==> src/rtl/channel_framer_if.sv <==
// Sample-stream bundle for channel_framer: sparse desired-channel input side,
// dense framed output side and the sticky error flag.
interface channel_framer_if #(
    parameter int unsigned WDTH  = 32,
    parameter int unsigned MWDTH = 1
);
    logic [WDTH-1:0]  in_data;
    logic             in_nd;
    logic [MWDTH-1:0] in_m;
    logic             in_first;
    logic [WDTH-1:0]  out_data;
    logic             out_nd;
    logic [MWDTH-1:0] out_m;
    logic             out_first;
    logic             error;

    modport master (
        output in_data, in_nd, in_m, in_first,
        input  out_data, out_nd, out_m, out_first, error
    );

    modport slave (
        input  in_data, in_nd, in_m, in_first,
        output out_data, out_nd, out_m, out_first, error
    );
endinterface

==> src/rtl/channel_framer.sv <==
// Packs a sparse desired-channel stream into dense N-channel frames via ping-pong buffers.
// Optional define CHANNEL_FRAMER_RESYNC_EN: misaligned input restarts framing instead of only flagging.
module channel_framer #(
    parameter int unsigned N       = 8,
    parameter int unsigned LOGN    = 3,
    parameter int unsigned WDTH    = 32,
    parameter int unsigned MWDTH   = 1,
    parameter logic [N-1:0] DESIRED = {N{1'b1}}
) (
    input  logic            clk,
    input  logic            rst,
    channel_framer_if.slave fr
);
    localparam logic [0:0] WR_HUNT = 1'b0;
    localparam logic [0:0] WR_FILL = 1'b1;
    localparam logic [0:0] RD_IDLE = 1'b0;
    localparam logic [0:0] RD_EMIT = 1'b1;

    function automatic logic [LOGN-1:0] lowest_des();
        logic [LOGN-1:0] r;
        r = '0;
        for (int i = N - 1; i >= 0; i--) if (DESIRED[i]) r = LOGN'(i);
        return r;
    endfunction

    function automatic logic [LOGN-1:0] highest_des();
        logic [LOGN-1:0] r;
        r = '0;
        for (int i = 0; i < N; i++) if (DESIRED[i]) r = LOGN'(i);
        return r;
    endfunction

    // Lowest desired channel strictly above c.
    function automatic logic [LOGN-1:0] next_des(input logic [LOGN-1:0] c);
        logic [LOGN-1:0] r;
        r = c;
        for (int i = N - 1; i >= 0; i--)
            if (DESIRED[i] && (i > int'(c))) r = LOGN'(i);
        return r;
    endfunction

    localparam logic [LOGN-1:0] LO = lowest_des();
    localparam logic [LOGN-1:0] HI = highest_des();

    logic [WDTH-1:0]  mem_d [2][N];
    logic [MWDTH-1:0] mem_m [2][N];

    logic [0:0]       wr_state_q, wr_state_d, rd_state_q, rd_state_d;
    logic             wsel_q, wsel_d, rsel_q, rsel_d;
    logic [LOGN-1:0]  wch_q, wch_d, rch_q, rch_d;
    logic [1:0]       full_q, full_d;
    logic             err_q, err_d;
    logic [WDTH-1:0]  out_data_q, out_data_d;
    logic [MWDTH-1:0] out_m_q, out_m_d;
    logic             out_nd_q, out_nd_d, out_first_q, out_first_d;

    logic             wr_en, rel_c, blocked, at_lo, rd_go;
    logic [LOGN-1:0]  wr_ch, rd_ch;

    // Next-state logic for both the write framer and the read emitter.
    always_comb begin
        wr_state_d  = wr_state_q;
        rd_state_d  = rd_state_q;
        wsel_d      = wsel_q;
        rsel_d      = rsel_q;
        wch_d       = wch_q;
        rch_d       = rch_q;
        full_d      = full_q;
        err_d       = err_q;
        out_data_d  = '0;
        out_m_d     = '0;
        out_nd_d    = 1'b0;
        out_first_d = 1'b0;
        wr_en       = 1'b0;
        wr_ch       = wch_q;
        rel_c       = 1'b0;
        blocked     = 1'b0;
        at_lo       = (wch_q == LO);
        rd_ch       = (rd_state_q == RD_EMIT) ? rch_q : '0;
        rd_go       = (rd_state_q == RD_EMIT) || full_q[rsel_q];

        // Idle reader starts on the same edge a buffer becomes visible as full.
        if (rd_go) begin
            out_nd_d    = 1'b1;
            out_first_d = (rd_ch == '0);
            out_data_d  = DESIRED[rd_ch] ? mem_d[rsel_q][rd_ch] : '0;
            out_m_d     = DESIRED[rd_ch] ? mem_m[rsel_q][rd_ch] : '0;
            if (rd_ch == LOGN'(N - 1)) begin
                rel_c          = 1'b1;
                full_d[rsel_q] = 1'b0;
                rsel_d         = ~rsel_q;
                rch_d          = '0;
                rd_state_d     = full_q[~rsel_q] ? RD_EMIT : RD_IDLE;
            end else begin
                rch_d      = rd_ch + LOGN'(1);
                rd_state_d = RD_EMIT;
            end
        end

        // A buffer released on this edge may be refilled on the same edge.
        if (fr.in_nd) begin
            blocked = full_q[wsel_q] && !(rel_c && (rsel_q == wsel_q));
            if (wr_state_q == WR_HUNT) begin
                if (fr.in_first) begin
                    if (blocked) err_d = 1'b1;
                    else begin
                        wr_en = 1'b1;
                        wr_ch = LO;
                    end
                end
            end else if (blocked) begin
                err_d = 1'b1;
            end else begin
                wr_en = 1'b1;
                if (fr.in_first && !at_lo) begin
                    err_d = 1'b1;
`ifdef CHANNEL_FRAMER_RESYNC_EN
                    wr_ch = LO;
`endif
                end else if (!fr.in_first && at_lo) begin
                    err_d = 1'b1;
`ifdef CHANNEL_FRAMER_RESYNC_EN
                    wr_en      = 1'b0;
                    wr_state_d = WR_HUNT;
                    wch_d      = LO;
`endif
                end
            end
            if (wr_en) begin
                wr_state_d = WR_FILL;
                if (wr_ch == HI) begin
                    full_d[wsel_q] = 1'b1;
                    wsel_d         = ~wsel_q;
                    wch_d          = LO;
                end else begin
                    wch_d = next_des(wr_ch);
                end
            end
        end
    end

    always_ff @(posedge clk or posedge rst) begin
        if (rst) begin
            wr_state_q  <= WR_HUNT;
            rd_state_q  <= RD_IDLE;
            wsel_q      <= 1'b0;
            rsel_q      <= 1'b0;
            wch_q       <= LO;
            rch_q       <= '0;
            full_q      <= '0;
            err_q       <= 1'b0;
            out_data_q  <= '0;
            out_m_q     <= '0;
            out_nd_q    <= 1'b0;
            out_first_q <= 1'b0;
        end else begin
            wr_state_q  <= wr_state_d;
            rd_state_q  <= rd_state_d;
            wsel_q      <= wsel_d;
            rsel_q      <= rsel_d;
            wch_q       <= wch_d;
            rch_q       <= rch_d;
            full_q      <= full_d;
            err_q       <= err_d;
            out_data_q  <= out_data_d;
            out_m_q     <= out_m_d;
            out_nd_q    <= out_nd_d;
            out_first_q <= out_first_d;
        end
    end

    // Sample storage; undesired entries are masked on read, so no reset needed.
    always_ff @(posedge clk) begin
        if (wr_en) begin
            mem_d[wsel_q][wr_ch] <= fr.in_data;
            mem_m[wsel_q][wr_ch] <= fr.in_m;
        end
    end

    assign fr.out_data  = out_data_q;
    assign fr.out_m     = out_m_q;
    assign fr.out_nd    = out_nd_q;
    assign fr.out_first = out_first_q;
    assign fr.error     = err_q;
endmodule

==> src/flat_wrapper.sv <==
// flat-port wrapper written by rule: the top's interface ports become plain ports
module channel_framer_flat 
#(
    parameter int unsigned N       = 8,
    parameter int unsigned LOGN    = 3,
    parameter int unsigned WDTH    = 32,
    parameter int unsigned MWDTH   = 1,
    parameter logic [N-1:0] DESIRED = {N{1'b1}}
)
  (clk, rst, fr_in_data, fr_in_nd, fr_in_m, fr_in_first, fr_out_data, fr_out_nd, fr_out_m, fr_out_first, fr_error);
  channel_framer_if #(.WDTH(WDTH), .MWDTH(MWDTH)) fr_i ();
  input  logic clk;
  input  logic rst;
  input wire logic [$bits(fr_i.in_data)-1:0] fr_in_data;
  input wire logic [$bits(fr_i.in_nd)-1:0] fr_in_nd;
  input wire logic [$bits(fr_i.in_m)-1:0] fr_in_m;
  input wire logic [$bits(fr_i.in_first)-1:0] fr_in_first;
  output wire logic [$bits(fr_i.out_data)-1:0] fr_out_data;
  output wire logic [$bits(fr_i.out_nd)-1:0] fr_out_nd;
  output wire logic [$bits(fr_i.out_m)-1:0] fr_out_m;
  output wire logic [$bits(fr_i.out_first)-1:0] fr_out_first;
  output wire logic [$bits(fr_i.error)-1:0] fr_error;
  assign fr_i.in_data = fr_in_data;
  assign fr_i.in_nd = fr_in_nd;
  assign fr_i.in_m = fr_in_m;
  assign fr_i.in_first = fr_in_first;
  assign fr_out_data = fr_i.out_data;
  assign fr_out_nd = fr_i.out_nd;
  assign fr_out_m = fr_i.out_m;
  assign fr_out_first = fr_i.out_first;
  assign fr_error = fr_i.error;
  channel_framer #(.N(N), .LOGN(LOGN), .WDTH(WDTH), .MWDTH(MWDTH), .DESIRED(DESIRED)) u_core (.clk(clk), .rst(rst), .fr(fr_i));
endmodule
==> config.mk <==
export PLATFORM = ihp-sg13g2
export DESIGN_NAME = channel_framer_flat
export DESIGN_NICKNAME = d
export VERILOG_FILES = /design/src/rtl/channel_framer_if.sv /design/src/rtl/channel_framer.sv /design/src/flat_wrapper.sv
export SDC_FILE = /design/constraint.sdc
export NUM_CORES = 1
export LEC_CHECK = 0
export ABC_AREA = 1
export ABC_CLOCK_PERIOD_IN_PS = 2100
export BUFFER_PORTS_ARGS = -buffer_cell sg13g2_buf_4
export CAP_MARGIN = 40
export CELL_PAD_IN_SITES_DETAIL_PLACEMENT = 0
export CELL_PAD_IN_SITES_GLOBAL_PLACEMENT = 1
export CORE_UTILIZATION = 50
export DETAILED_ROUTE_END_ITERATION = 8
export PLACE_DENSITY = 0.93
export SETUP_SLACK_MARGIN = 0.4
export SYNTH_ARGS = -nofsm -noshare
export SYNTH_HDL_FRONTEND = slang
export SYNTH_SLANG_ARGS = --single-unit
==> constraint.sdc <==
create_clock -name clk -period 2.1 [get_ports clk]
set_clock_uncertainty 0.15 [all_clocks]
set_input_delay 0.105 -clock clk [delete_from_list [all_inputs] [get_ports clk]]
set_output_delay 0.105 -clock clk [all_outputs]
set_load 0.05 [all_outputs]
## Word level (Yosys, flattened, before mapping)

Memories as Yosys holds them, arrays and structs flattened.
Cells that the tools add are included.

- Register bits after elaboration: 48
- Memory bits (writable): 528
- Bits in read-only memories: 8
- Memories: 3

Memories:

| memory | depth | width | rd ports | clocked after Yosys merged registers in | wr ports | line | text |
|---|---|---|---|---|---|---|---|
| u_core.mem_d | 2 | 256 | 1 | 0 | 1 | channel_framer.sv:45 | `logic [WDTH-1:0] mem_d [2][N];` |
| u_core.mem_m | 2 | 8 | 1 | 0 | 1 | channel_framer.sv:46 | `logic [MWDTH-1:0] mem_m [2][N];` |
| (no name shown) | 8 | 1 | 1 | 0 | 0 | channel_framer.sv:86 | `out_data_d = DESIRED[rd_ch] ? mem_d[rsel_q][rd_ch] : '0;` |

- $add $sub $neg: 1
- $lt $le $gt $ge: 16
- Equal/unequal tests: 3
- Multiplexer cells: 65
- Bitwise gates (word level): 7
- Reduce and logical (&&, ||, !) cells: 20

Operator list:

| kind | count |
|---|---|
| 256-bit 2-to-1 mux | 1 |
| 32-bit 2-to-1 mux | 5 |
| 32-bit binary-select mux with 3-bit select | 1 |
| 32-bit demux with 3-bit select | 1 |
| 3-bit 2-to-1 mux | 15 |
| 1-bit 2-to-1 mux | 32 |
| 3-bit greater-than comparator, first input constant | 4 |
| 2-bit 2-to-1 mux | 5 |
| 4-bit >= comparator, second input constant | 2 |
| 8-bit 2-to-1 mux | 1 |
| 3-bit NOT with 4-bit output | 2 |
| 1-bit logical AND | 7 |
| 3-bit equality test, second input constant | 2 |
| 2-bit by 3-bit greater-than comparator with 1-bit output, first input constant | 2 |
| 3-bit zero test | 2 |
| 1-bit by 2-bit less-than comparator with 1-bit output, second input constant | 3 |
| 3-bit by 4-bit less-than comparator with 1-bit output, second input constant | 1 |
| 4-bit by 1-bit less-than comparator with 1-bit output, second input constant | 1 |
| 2-bit AND reduction | 2 |
| 4-bit AND reduction | 1 |
| 2-bit nonzero test | 2 |
| 3-bit by 1-bit adder with 3-bit output, second input constant | 1 |
| 1-bit binary-select mux with 3-bit select | 1 |
| 1-bit demux with 3-bit select | 1 |
| other kinds (12) | 17 |

## Longest topological paths before layout

Gate-level depths: netlist of run 1.

- Depth in word-level cells: 20
- Depth in mapped cells: 20
- Mapped depth without buffers: 14

## Worst setup path after synthesis of run 1

Ideal clock, no wire load.

- Kind: flip-flop to flip-flop
- Start: reg u_core.rch_q[0]
- End: mem u_core.mem_d[0][225] (netlist bit)
- Setup time: 116 ps
- Arrival: 1,435 ps
- Required time: 1,834 ps
- Slack: 399 ps
- Cell stages (with the launch flop): 21
- Buffers on the path: 6
- Period minus slack after synthesis: 1,701 ps
- Path through: dfrbpq_1 > buf_8 > nand2_2 > nor2b_2 > buf_8 > nand3_1 > buf_2 > nand3_1 > nand2_1 > inv_2 > nand2_2 > inv_4 > nand2_1 > buf_4 > inv_8 > nand2_2 > nor2_2 > buf_4 > buf_8 > nand2_1 > nand2_1

- Longest elaborated chain between the ends: 18
- Elaborated cells between the ends (all ways): 25

RTL lines:

| what | line | text |
|---|---|---|
| start, declared | channel_framer.sv:50 | `logic [LOGN-1:0] wch_q, wch_d, rch_q, rch_d;` |
| start signal, assigned | channel_framer.sv:162 | `rch_q <= rch_d;` |
| 3-bit 2-to-1 mux * | channel_framer.sv:79 | `rd_ch = (rd_state_q == RD_EMIT) ? rch_q : '0;` |
| 3-bit equality test * | channel_framer.sv:88 | `if (rd_ch == LOGN'(N - 1)) begin` |
| 1-bit 2-to-1 mux * | channel_framer.sv:88 |  |
| 1-bit 2-to-1 mux * | channel_framer.sv:83 | `if (rd_go) begin` |
| 1-bit logical AND * | channel_framer.sv:102 | `blocked = full_q[wsel_q] && !(rel_c && (rsel_q == wsel_q));` |
| 1-bit zero test * | channel_framer.sv:102 |  |
| 1-bit logical AND * | channel_framer.sv:102 |  |
| 3-bit 2-to-1 mux | channel_framer.sv:105 | `if (blocked) err_d = 1'b1;` |
| 3-bit 2-to-1 mux | channel_framer.sv:104 | `if (fr.in_first) begin` |
| 3-bit 2-to-1 mux | channel_framer.sv:103 | `if (wr_state_q == WR_HUNT) begin` |
| 3-bit 2-to-1 mux (2 in a row) | channel_framer.sv:101 | `if (fr.in_nd) begin` |
| 3-bit NOT with 4-bit output (implied by the code) | channel_framer.sv:175 | `mem_d[wsel_q][wr_ch] <= fr.in_data;` |
| 4-bit >= comparator (implied by the code) / 4-bit by 1-bit less-than comparator with 1-bit output (equally long branches) | channel_framer.sv:175 |  |
| 1-bit logical AND (implied by the code) | channel_framer.sv:175 |  |
| 32-bit 2-to-1 mux (implied by the code) | channel_framer.sv:175 |  |
| 32-bit demux with 3-bit select | channel_framer.sv:175 |  |
| 256-bit 2-to-1 mux (implied by the code) * | channel_framer.sv:175 |  |
| end, declared | channel_framer.sv:45 |  |

Every way passes the cells marked *; elsewhere a longest branch is shown, timed or not. The select of a mux whose other input is x is not followed.

## Final worst setup path of run 1

- Start: reg u_core.rd_state_q
- End: mem u_core.mem_d[0][129] (netlist bit)

- Longest elaborated chain between the ends: 18
- Elaborated cells between the ends (all ways): 26

RTL lines:

| what | line | text |
|---|---|---|
| start, declared | channel_framer.sv:48 | `logic [0:0] wr_state_q, wr_state_d, rd_state_q, rd_state_d;` |
| start signal, assigned | channel_framer.sv:158 | `rd_state_q <= rd_state_d;` |
| 3-bit 2-to-1 mux | channel_framer.sv:79 |  |
| 3-bit equality test | channel_framer.sv:88 |  |
| 1-bit 2-to-1 mux | channel_framer.sv:88 |  |
| 1-bit 2-to-1 mux * | channel_framer.sv:83 |  |
| 1-bit logical AND * | channel_framer.sv:102 |  |
| 1-bit zero test * | channel_framer.sv:102 |  |
| 1-bit logical AND * | channel_framer.sv:102 |  |
| 3-bit 2-to-1 mux | channel_framer.sv:105 |  |
| 3-bit 2-to-1 mux | channel_framer.sv:104 |  |
| 3-bit 2-to-1 mux | channel_framer.sv:103 |  |
| 3-bit 2-to-1 mux (2 in a row) | channel_framer.sv:101 |  |
| 3-bit NOT with 4-bit output (implied by the code) | channel_framer.sv:175 |  |
| 4-bit >= comparator (implied by the code) / 4-bit by 1-bit less-than comparator with 1-bit output (equally long branches) | channel_framer.sv:175 |  |
| 1-bit logical AND (implied by the code) | channel_framer.sv:175 |  |
| 32-bit 2-to-1 mux (implied by the code) | channel_framer.sv:175 |  |
| 32-bit demux with 3-bit select | channel_framer.sv:175 |  |
| 256-bit 2-to-1 mux (implied by the code) * | channel_framer.sv:175 |  |

Marks and branches as above.

==> results of run 1 <==
[worst max-delay path: stages, from the launching register on]
cell,delay [ns]
dfrbpq_2,0.20
nand2_2,0.07
nor2b_2,0.09
nand3_1,0.14
nand3_1,0.12
nand2_1,0.10
inv_2,0.05
buf_1,0.08
nand2_2,0.10
buf_8,0.11
nor2_2,0.12
nand3_1,0.20
buf_8,0.16
buf_16,0.09
buf_1,0.07
nand2_1,0.05
nand2_1,0.13
[metal layers]
| metal | part of all wire [%] | track usage, % | vias up |
|---|---|---|---|
| Metal4 | 11 | 0.6162 | 45 |
| Metal2 | 48 | 29.25 | 12400 |
| Metal5 | 0.17 | 0.04610 | - |
| Metal1 | - | - | 12230 |
| Metal3 | 40 | 19.36 | 1861 |
[through the flow]
stage | cells | setup slack, ns | instance area, sq um | utilization, %
3_5_place_dp | 3759 | 0.01295 | 56260 | 56.35
3_3_place_gp | 3759 | 0.05853 | 56260 | 56.35
2_1_floorplan | 3571 | 0.4140 | 54650 | -
4_1_cts | 3969 | 0.3673 | 62660 | 62.76
6_report | 4073 | -0.1091 | 69470 | 69.58
5_1_grt | 4072 | -0.1832 | 69470 | 69.58
[cell families after synthesis]
kind of cell,count (synthesis),share of synthesized area [%]
AND/OR/NAND/NOR,1605,24.81
AO/OA/AOI/OAI,362,8.355
buffers and inverters,382,7.081
multiplexers,117,4.178
other,1,0.01428
XOR/XNOR,1,0.02857
flip-flops,576,55.54
[repair_timing]
action	4_1_cts	5_1_grt
resized for setup	185	787
setup buffers	76	103
endpoints found under the hold margin	478	0
pin swaps	12	148
setup endpoints to repair	551	567
hold buffers	37	0
[final timing paths]
| kind | from | endpoint | slack (ns) | depth (start not counted) |
|---|---|---|---|---|
| max in group asynchronous | rst | u_core.fr.error | 0.94 | 5 |
| worst max register to register | u_core.rd_state_q | u_core.mem_d[0][129] | -0.11 | 16 |
| worst min-delay path | u_core.mem_d[1][167] | u_core.mem_d[1][167] | 0.13 | 2 |
| worst max-delay path | u_core.rd_state_q | u_core.mem_d[0][129] | -0.11 | 16 |
| min in group asynchronous | rst | u_core.fr.out_data[18] | 0.33 | 3 |
| worst min register to register | u_core.mem_d[1][167] | u_core.mem_d[1][167] | 0.13 | 2 |
[sequential cells by signal, summed over array words and instances (netlist names), 2 cells and up]
| name | count |
|---|---|
| u_core.mem_m | 16 |
| u_core.mem_d | 512 |
| u_core.full_q | 2 |
| u_core.wch_q | 3 |
| u_core.fr.out_data | 32 |
| u_core.rch_q | 3 |
[area by class of cell]
cell class,instances,area [sq um]
Fill cell,4126,30370
Sequential cell,576,28220
Multi-Input combinational cell,2085,20130
Timing Repair Buffer,727,12490
Clock buffer,97,4400
Tie cell,528,3832
Inverter,59,390.1
Antenna cell,1,5.443
[synthesized netlist by cell type, drive strengths merged, types with 3 or more instances]
cell type,instances,area [sq um]
nor2b,27,248.6
nor2,31,261.3
buf,323,3246
a22oi,11,119.3
nand2,1147,8343
a21oi,29,263.1
inv,59,352.0
nand2b,6,54.43
nor4,3,32.66
a21o,3,38.10
and3,28,355.6
mux2,117,2123
o21ai,148,1343
nor3,8,87.09
dfrbpq,576,28220
a221oi,171,2482
nand3,354,3211
[report_power, final]
part	total (W)	internal [W]	switching, W
Clock	0.0102	0.00670	0.00350
Combinational	0.0151	0.00659	0.00854
Sequential	0.0238	0.0217	0.00209
Total	0.0491	0.0350	0.0141
[cells in the final DEF (no fill, tap or decap), types with 117 or more instances in the layout]
cell type / instances
nand2_1: 833
dfrbpq_1: 572
tiehi: 528
mux2_1: 117
buf_8: 126
buf_16: 197
nand3_1: 354
nand2_2: 314
a221oi_1: 171
buf_1: 239
o21ai_1: 148
==> results.py, run 1 <==
metrics = {
    "floorplan": {
        "row_count": 83,
        "core_sq_um": 99840,
        "die-height_um": 353.8,
        "ios": 73,
        "initial_core_util_pct": 50.89,
        "dieArea_sq_um": 125200,
        "die_w_um": 353.8,
        "n_tap_cell": 0,
    },
    "global_route": {
        "antenna_found_initial": 0,
        "grt_max_degree": 17,
        "grt_overflow": 0,
        "grt.total_usage_pct": 12.07,
        "grt_pass1_wl_um": 177100,
        "grt_pass1_vias": 23840,
    },
    "worst_hold_path": {
        "min_path_type": "reg -> reg",
    },
    "final_layout": {
        "area_growth_pct": 36.73,
        "finalNetCount": 4103,
        "drive_above_1_share_pct": 21.91,
    },
    "clock_tree": {
        "cts_max_level": 4,
        "root_buffer": "buf_16",
        "cts_tree": "done",
        "cts_sinks": 576,
        "numCtsBuffers": 89,
        "cts.clk_slew.worst_paths_ns": 0.03,
        "cts.path.max_buffers": 3,
        "insertion_delay_ns": 0.35,
    },
    "detailed_routing": {
        "dr.pass1.iters": 5,
        "drt-metal2-wl_um": 68100,
        "wl_um": 141100,
        "first_iter_violations": 2592,
        "routedWlPerCell_um": 34.63,
        "postRouteAntennaNets": 0,
        "drc": 0,
        "wl_metal3_um": 57020,
        "dr_total_vias": 26540,
        "dr_wl_metal4_um": 15700,
        "avgViaCountPerCell": 6.515,
    },
    "yosys": {
        "avgSynthCellArea_sq_um": 16.69,
        "synth_seq_area_share_pct": 55.54,
        "synth_cell_type_count": 30,
        "syn_area_sq_um": 50810,
        "synthCells": 3044,
        "ys_ff_latch": 576,
        "synthFlopType": "dfrbpq_1",
        "yosysWarnings": 1,
    },
    "pwr": {
        "finalPower_w": 0.04909,
        "powerDensity_nw_per_um2": 706.6,
        "p_leak_nw": 2575,
        "ir_drop_mv": 20.62,
    },
    "status": {
        "violations": "fanout limit, setup timing",
        "outcome": "finished, violations left",
    },
    "placed_design": {
        "portBuffers": 72,
        "place_congestion": 0.4917,
        "hpwl_um": 84780,
    },
    "job": {
        "max_cap_viol_count": 0,
    },
    "timing": {
        "drv_slew": 0,
        "rsz0062_at_grt": "yes",
        "relSlewSlack_pct": 89.05,
        "layout_setup_ws_ns": -0.1091,
        "setup_viol": 91,
        "worst_pin_slew_ns": 0.2746,
        "clock.fmax_mhz": 452.7,
        "fin_crit_sh_pct": 105.2,
        "hold_violations": 0,
        "finalSetupTns_ns": -2.003,
        "period_minus_slack_ns": 2.209,
        "hold_slack_ns": 0.1325,
        "drv_fanout": 1,
    },
    "worst_setup_path": {
        "arrival_ns": 2.25,
        "critPathRequiredTime_ns": 2.14,
        "worstSetupEndpointType": "register",
        "startpoint_type": "register",
        "critical_path_class": "reg -> reg",
        "path_max_fanout": 6,
    },
}
(Power assumes the default switching activity.)
==> inputs of run 2 (changes only) <==
--- a/config.mk
+++ b/config.mk
@@ -14,7 +14,7 @@
 export CORE_UTILIZATION = 50
 export DETAILED_ROUTE_END_ITERATION = 8
 export PLACE_DENSITY = 0.93
-export SETUP_SLACK_MARGIN = 0.4
+export REMOVE_ABC_BUFFERS = 1
 export SYNTH_ARGS = -nofsm -noshare
 export SYNTH_HDL_FRONTEND = slang
 export SYNTH_SLANG_ARGS = --single-unit
==> run 2 against run 1 <==
Clock power hardly changed. Via count is 12% lower. Worst setup slack better by 0.17 ns. Combinational power is 23% lower. Non-clock buffer count is 162 lower. The flow finishes with violations (fanout limit). Cell area is 12% lower. Sequential cell count stayed put. Final cell count is 4.0% lower. Critical endpoint is now u_core.mem_d[0][99]. First-iteration DRC count is 45% lower. Die area stayed put. Largest power group unchanged. Global-route usage is 0.55 points lower.
==> results.py, run 2 (same netlist as run 1, synthesis figures left out) <==
metrics = {
    "clock_tree": {
        "insertion_delay_ns": 0.35,
        "numCtsBuffers": 89,
        "root_buffer": "buf_16",
        "cts.clk_slew.worst_paths_ns": 0.03,
        "cts_sinks": 576,
        "cts_tree": "done",
        "cts_max_level": 4,
        "cts.path.max_buffers": 3,
    },
    "floorplan": {
        "core_sq_um": 99840,
        "die_w_um": 353.8,
        "n_tap_cell": 0,
        "initial_core_util_pct": 50.89,
        "ios": 73,
        "die-height_um": 353.8,
        "row_count": 83,
        "dieArea_sq_um": 125200,
    },
    "final_layout": {
        "fin_util_pct": 61.51,
        "diodes": 0,
        "final_cell_mix": "1,142 x nand2_1, 575 x dfrbpq_1, 528 x tiehi",
        "drive_above_1_share_pct": 8.210,
        "fill_cells": 5060,
        "final_area_sq_um": 61420,
        "final_common_cell": "nand2_1",
        "finalNetCount": 3941,
        "multi_input_area_sq_um": 18990,
        "regArea_sq_um": 28220,
        "largest_reg_flops": 512,
        "largest_register": "u_core.mem_d",
        "area_growth_pct": 20.88,
    },
    "worst_setup_path": {
        "cpMostUsedCell": "nand2_1",
        "critPathRequiredTime_ns": 2.17,
        "arrival_ns": 2.10,
        "ff2ff_path_depth": 16,
        "worstPathCellList": "dlygate4sd3_1, buf_4, inv_1, a21oi_1, dlygate4sd3_1, nand2_2, inv_4, nand2_1, buf_2, inv_8, nand3_1, buf_1, buf_1, nand2_1, nand2_1",
        "r2r-end": "u_core.mem_d[0][99]",
        "reg2reg_slack_ns": 0.09,
        "path_max_fanout": 8,
        "r2r-start": "u_core.rch_q[0]",
        "critical_path_class": "in -> reg",
        "worstSetupEndpointType": "register",
        "crit_slowest_cell": "dlygate4sd3_1",
        "critical_path.max_stage_delay_ns": 0.41,
        "startpoint_type": "input pin",
    },
    "detailed_routing": {
        "dr.pass1.iters": 5,
        "drt-metal2-wl_um": 54460,
        "avgViaCountPerCell": 5.962,
        "dr_total_vias": 23310,
        "dr_wl_metal4_um": 4791,
        "routedWlPerCell_um": 28.80,
        "wl_um": 112600,
        "first_iter_violations": 1415,
        "drc": 0,
        "wl_metal3_um": 53210,
        "postRouteAntennaNets": 0,
    },
    "global_route": {
        "antenna_found_initial": 0,
        "busiest_layer": "Metal2",
        "grt_pass1_wl_um": 169300,
        "global_route.usage.metal4_pct": 0.1987,
        "grt_overflow": 0,
        "grt_pass1_vias": 23100,
        "grt_max_degree": 17,
        "grt_util_metal3_pct": 19.87,
        "use_metal2_pct": 26.58,
        "grt.total_usage_pct": 11.52,
    },
    "job": {
        "max_cap_viol_count": 0,
    },
    "worst_hold_path": {
        "min_to": "u_core.wch_q[2]",
        "min_path_type": "in -> reg",
        "min-delay-start": "fr_in_first",
        "hold_depth": 6,
    },
    "timing": {
        "drv_slew": 0,
        "period_minus_slack_ns": 2.037,
        "finalSetupTns_ns": 0,
        "fin_crit_sh_pct": 97.02,
        "drv_fanout": 1,
        "relSlewSlack_pct": 84.84,
        "clock.fmax_mhz": 490.8,
        "worst_pin_slew_ns": 0.3802,
        "setup_viol": 0,
        "hold_violations": 0,
    },
    "placed_design": {
        "hpwl_um": 83150,
        "place_congestion": 0.4769,
        "portBuffers": 72,
        "placed_area_sq_um": 56260,
    },
    "pwr": {
        "p_leak_nw": 2789,
        "finalPower_w": 0.04518,
        "powerDensity_nw_per_um2": 735.7,
        "ir_drop_mv": 33.09,
    },
    "status": {
        "outcome": "finished, violations left",
        "violations": "fanout limit",
    },
}
[run 2: changes by cell type in the layout (fill, tap and decap cells not counted), moves of 12 or more]
cell	change
buf_2	-35
buf_1	+91
buf_8	-105
buf_4	-12
nand2_1	+309
buf_16	-100
nand2_2	-309
[run 2: worst max-delay path by stage]
stage	startpoint	end	slack [ns]	cells after the start
2_1_floorplan	u_core.rsel_q	u_core.mem_d[0][0]	-5.25	8
3_3_place_gp	u_core.rsel_q	u_core.fr.out_data[12]	0.06	8
3_5_place_dp	u_core.rd_state_q	u_core.mem_d[1][58]	-0.01	15
4_1_cts	u_core.rd_state_q	u_core.mem_d[0][110]	0.02	15
5_1_grt	u_core.rch_q[0]	u_core.mem_d[0][236]	-0.01	17
6_report	fr_in_nd	u_core.mem_d[0][99]	0.06	15
[run 2: stage by stage]
stage / setup WS, ns / hold slack, ns / instances
3_5_place_dp: -0.01395 / 0.1260 / 3765
4_1_cts: 0.02304 / 0.05116 / 3903
2_1_floorplan: -5.254 / 0.05237 / 3248
3_3_place_gp: 0.06494 / 0.1242 / 3765
5_1_grt: -0.01198 / 0.08890 / 3910
6_report: 0.06261 / 0.1127 / 3910
[run 2: layout make-up]
class | instances | area share, %
inverter | 59 | 0.5761
multi-input combinational | 2085 | 30.91
clock buffer | 97 | 7.164
timing repair buffer | 565 | 9.161
tie | 528 | 6.239
sequential | 576 | 45.95
[run 2: metal layers]
layer | share of wire, % | vias up
Metal4 | 4.3 | 20
Metal5 | 0.12 | -
Metal1 | - | 11880
Metal2 | 48 | 10700
Metal3 | 47 | 712
[run 2: critical path: cells and delay by family]
| family | cells | cell delay [ns] |
|---|---|---|
| buffers and inverters | 9 | 1.52 |
| and+or+nand+nor | 5 | 0.41 |
| AOI/OAI and AO/OA | 1 | 0.07 |
[run 2: power breakdown]
| part | internal, W | switching, W |
|---|---|---|
| combinational | 0.00457 | 0.00715 |
| sequential | 0.0217 | 0.00172 |
| clock | 0.00670 | 0.00338 |
[run 2: repair_timing]
action,in CTS,in global routing
setup buffers,5,7
resized for setup,3,21
hold buffers,36,0
setup endpoints to repair,72,263
endpoints found under the hold margin,503,0
pin swaps,3,5
==> inputs of run 3 (changes only) <==
--- a/config.mk
+++ b/config.mk
@@ -7,13 +7,14 @@
 export LEC_CHECK = 0
 export ABC_AREA = 1
 export ABC_CLOCK_PERIOD_IN_PS = 2100
-export BUFFER_PORTS_ARGS = -buffer_cell sg13g2_buf_4
+export BUFFER_PORTS_ARGS = -buffer_cell sg13g2_buf_2
 export CAP_MARGIN = 40
 export CELL_PAD_IN_SITES_DETAIL_PLACEMENT = 0
 export CELL_PAD_IN_SITES_GLOBAL_PLACEMENT = 1
 export CORE_UTILIZATION = 50
 export DETAILED_ROUTE_END_ITERATION = 8
 export PLACE_DENSITY = 0.93
+export RECOVER_POWER = 100
 export REMOVE_ABC_BUFFERS = 1
 export SYNTH_ARGS = -nofsm -noshare
 export SYNTH_HDL_FRONTEND = slang
==> run 3 against run 2 <==
The run still ends with fanout limit unresolved. Fmax decreased by 0.43%. Sequential share of layout area increased by 0.29 points. Final cell count increased by 0.10%. Sequential power about the same. Routed wire length increased by 1.0%. Count of clock-buffer cells in the layout unchanged. Global-route usage increased by 0.11 points. Non-clock buffer count increased by 4. Via count about the same. Utilization decreased by 0.38 points. Highest routed layer unchanged.
==> results.py, run 3 (same netlist as run 1, synthesis figures left out) <==
metrics = {
    "status": {
        "outcome": "finished, violations left",
        "violations": "fanout limit",
    },
    "placed_design": {
        "hpwl_um": 83230,
        "place_congestion": 0.4707,
        "placed_area_sq_um": 56050,
        "portBuffers": 72,
        "pre_cts_slack_ns": -0.0009451,
    },
    "clock_tree": {
        "cts_max_level": 4,
        "root_buffer": "buf_16",
        "cts_sinks": 576,
        "numCtsBuffers": 89,
        "cts.path.max_buffers": 3,
        "insertion_delay_ns": 0.35,
        "cts_tree": "done",
        "cts.clk_slew.worst_paths_ns": 0.02,
    },
    "timing": {
        "period_minus_slack_ns": 2.046,
        "clock.fmax_mhz": 488.7,
        "hold_violations": 0,
        "worst_pin_slew_ns": 0.4985,
        "relSlewSlack_pct": 80.12,
        "drv_fanout": 1,
        "fin_crit_sh_pct": 97.43,
        "setup_viol": 0,
        "drv_slew": 0,
        "layout_setup_ws_ns": 0.05391,
    },
    "global_route": {
        "grt_pass1_wl_um": 171100,
        "antenna_found_initial": 0,
        "grt_pass1_vias": 23380,
        "grt_overflow": 0,
        "grt.total_usage_pct": 11.63,
        "grt_max_degree": 17,
    },
    "worst_setup_path": {
        "r2r-start": "u_core.rch_q[0]",
        "worstSetupEndpointType": "register",
        "critPathRequiredTime_ns": 2.18,
        "r2r-end": "u_core.mem_d[1][235]",
        "critPathLaunch": "u_core.rch_q[0]",
        "critical_path_class": "reg -> reg",
        "reg2reg_slack_ns": 0.05,
        "startpoint_type": "register",
        "ff2ff_path_depth": 12,
        "arrival_ns": 2.12,
        "cp-endpoint": "u_core.mem_d[1][235]",
        "path_max_fanout": 8,
    },
    "pwr": {
        "p_leak_nw": 2784,
        "powerDensity_nw_per_um2": 739.3,
        "ir_drop_mv": 24.03,
    },
    "detailed_routing": {
        "dr.pass1.iters": 4,
        "postRouteAntennaNets": 0,
        "dr_total_vias": 23300,
        "wl_um": 113700,
        "routedWlPerCell_um": 29.06,
        "wl_metal3_um": 52530,
        "drt-metal2-wl_um": 56130,
        "routed.top_layer": "Metal5",
        "dr_wl_metal4_um": 5070,
        "drc": 0,
        "first_iter_violations": 1398,
        "avgViaCountPerCell": 5.953,
    },
    "final_layout": {
        "drive_above_1_share_pct": 7.384,
        "finalNetCount": 3945,
        "fill_cells": 5159,
        "largest_register": "u_core.mem_d",
        "largest_reg_flops": 512,
        "final_common_cell": "nand2_1",
        "final_cell_mix": "1,142 x nand2_1, 575 x dfrbpq_1, 528 x tiehi",
        "final_area_sq_um": 61040,
        "diodes": 0,
        "fin_util_pct": 61.13,
        "area_growth_pct": 20.13,
    },
    "floorplan": {
        "row_count": 83,
        "n_tap_cell": 0,
        "die_w_um": 353.8,
        "die-height_um": 353.8,
        "dieArea_sq_um": 125200,
        "initial_core_util_pct": 50.89,
        "core_sq_um": 99840,
        "ios": 73,
    },
    "worst_hold_path": {
        "min_path_type": "reg -> reg",
    },
    "job": {
        "max_cap_viol_count": 0,
    },
}
run 3: timing repair:
item / 4_1_cts / 5_1_grt
pin swaps: 1 / 3
setup buffers: 1 / 14
resized for setup: 0 / 15
hold buffers: 36 / 0
endpoints found under the hold margin: 328 / 0
setup endpoints to repair: 21 / 291
run 3: worst min-delay path by stage:
| stage | from | to | slack (ns) | depth (start not counted) |
|---|---|---|---|---|
| after detailed placement | u_core.fr.error | u_core.fr.error | 0.12 | 1 |
| final | u_core.mem_d[1][168] | u_core.mem_d[1][168] | 0.13 | 2 |
| after floorplan | fr_in_data[6] | u_core.mem_d[0][198] | 0.05 | 2 |
| after global placement | u_core.mem_d[0][64] | u_core.mem_d[0][64] | 0.12 | 2 |
| after global routing | fr_in_data[26] | u_core.mem_d[0][250] | 0.11 | 4 |
| after CTS | rst | u_core.fr.out_data[23] | 0.12 | 2 |
run 3: metrics by stage:
step	hold slack, ns	total power [W]	cells	setup TNS [ns]
6_report	0.1346	0.04512	3914	0
5_1_grt	0.1141	0.04697	3914	-0.1310
4_1_cts	0.1247	0.04505	3900	0
3_5_place_dp	0.1241	0.03490	3766	-0.0009451
3_3_place_gp	0.1246	0.03456	3766	0
2_1_floorplan	0.05237	0.03037	3248	-2590.56
run 3: power by group:
group	internal, W	total (W)	switching [W]
sequential	0.0217	0.0233	0.00168
clock	0.00670	0.0101	0.00337
combinational	0.00448	0.0117	0.00724
total	0.0328	0.0451	0.0123
run 3: final cells by class:
type,count,area [sq um],area share [%]
Timing Repair Buffer,569,5251,8.603
Sequential cell,576,28220,46.23
Multi-Input combinational cell,2085,18980,31.10
Tie cell,528,3832,6.278
Clock buffer,97,4400,7.209
Inverter,59,353.8,0.5797
run 3: worst max-delay path: stages (launching register included):
cell and delay [ns]:
dfrbpq_2 0.20, nand2_2 0.07, nor2b_2 0.09, nand3_1 0.12, nand3_1 0.10, nand4_1 0.21, o21ai_1 0.18, buf_1 0.16
nand3_1 0.14, buf_2 0.17, buf_1 0.20, nand2_1 0.08, nand2_1 0.06
run 3: metal layers:
metal | GRT usage (%) | vias to the layer above
Metal5 | 0 | -
Metal4 | 0.3333 | 8
Metal3 | 19.49 | 738
Metal2 | 27.44 | 10670
Metal1 | - | 11890
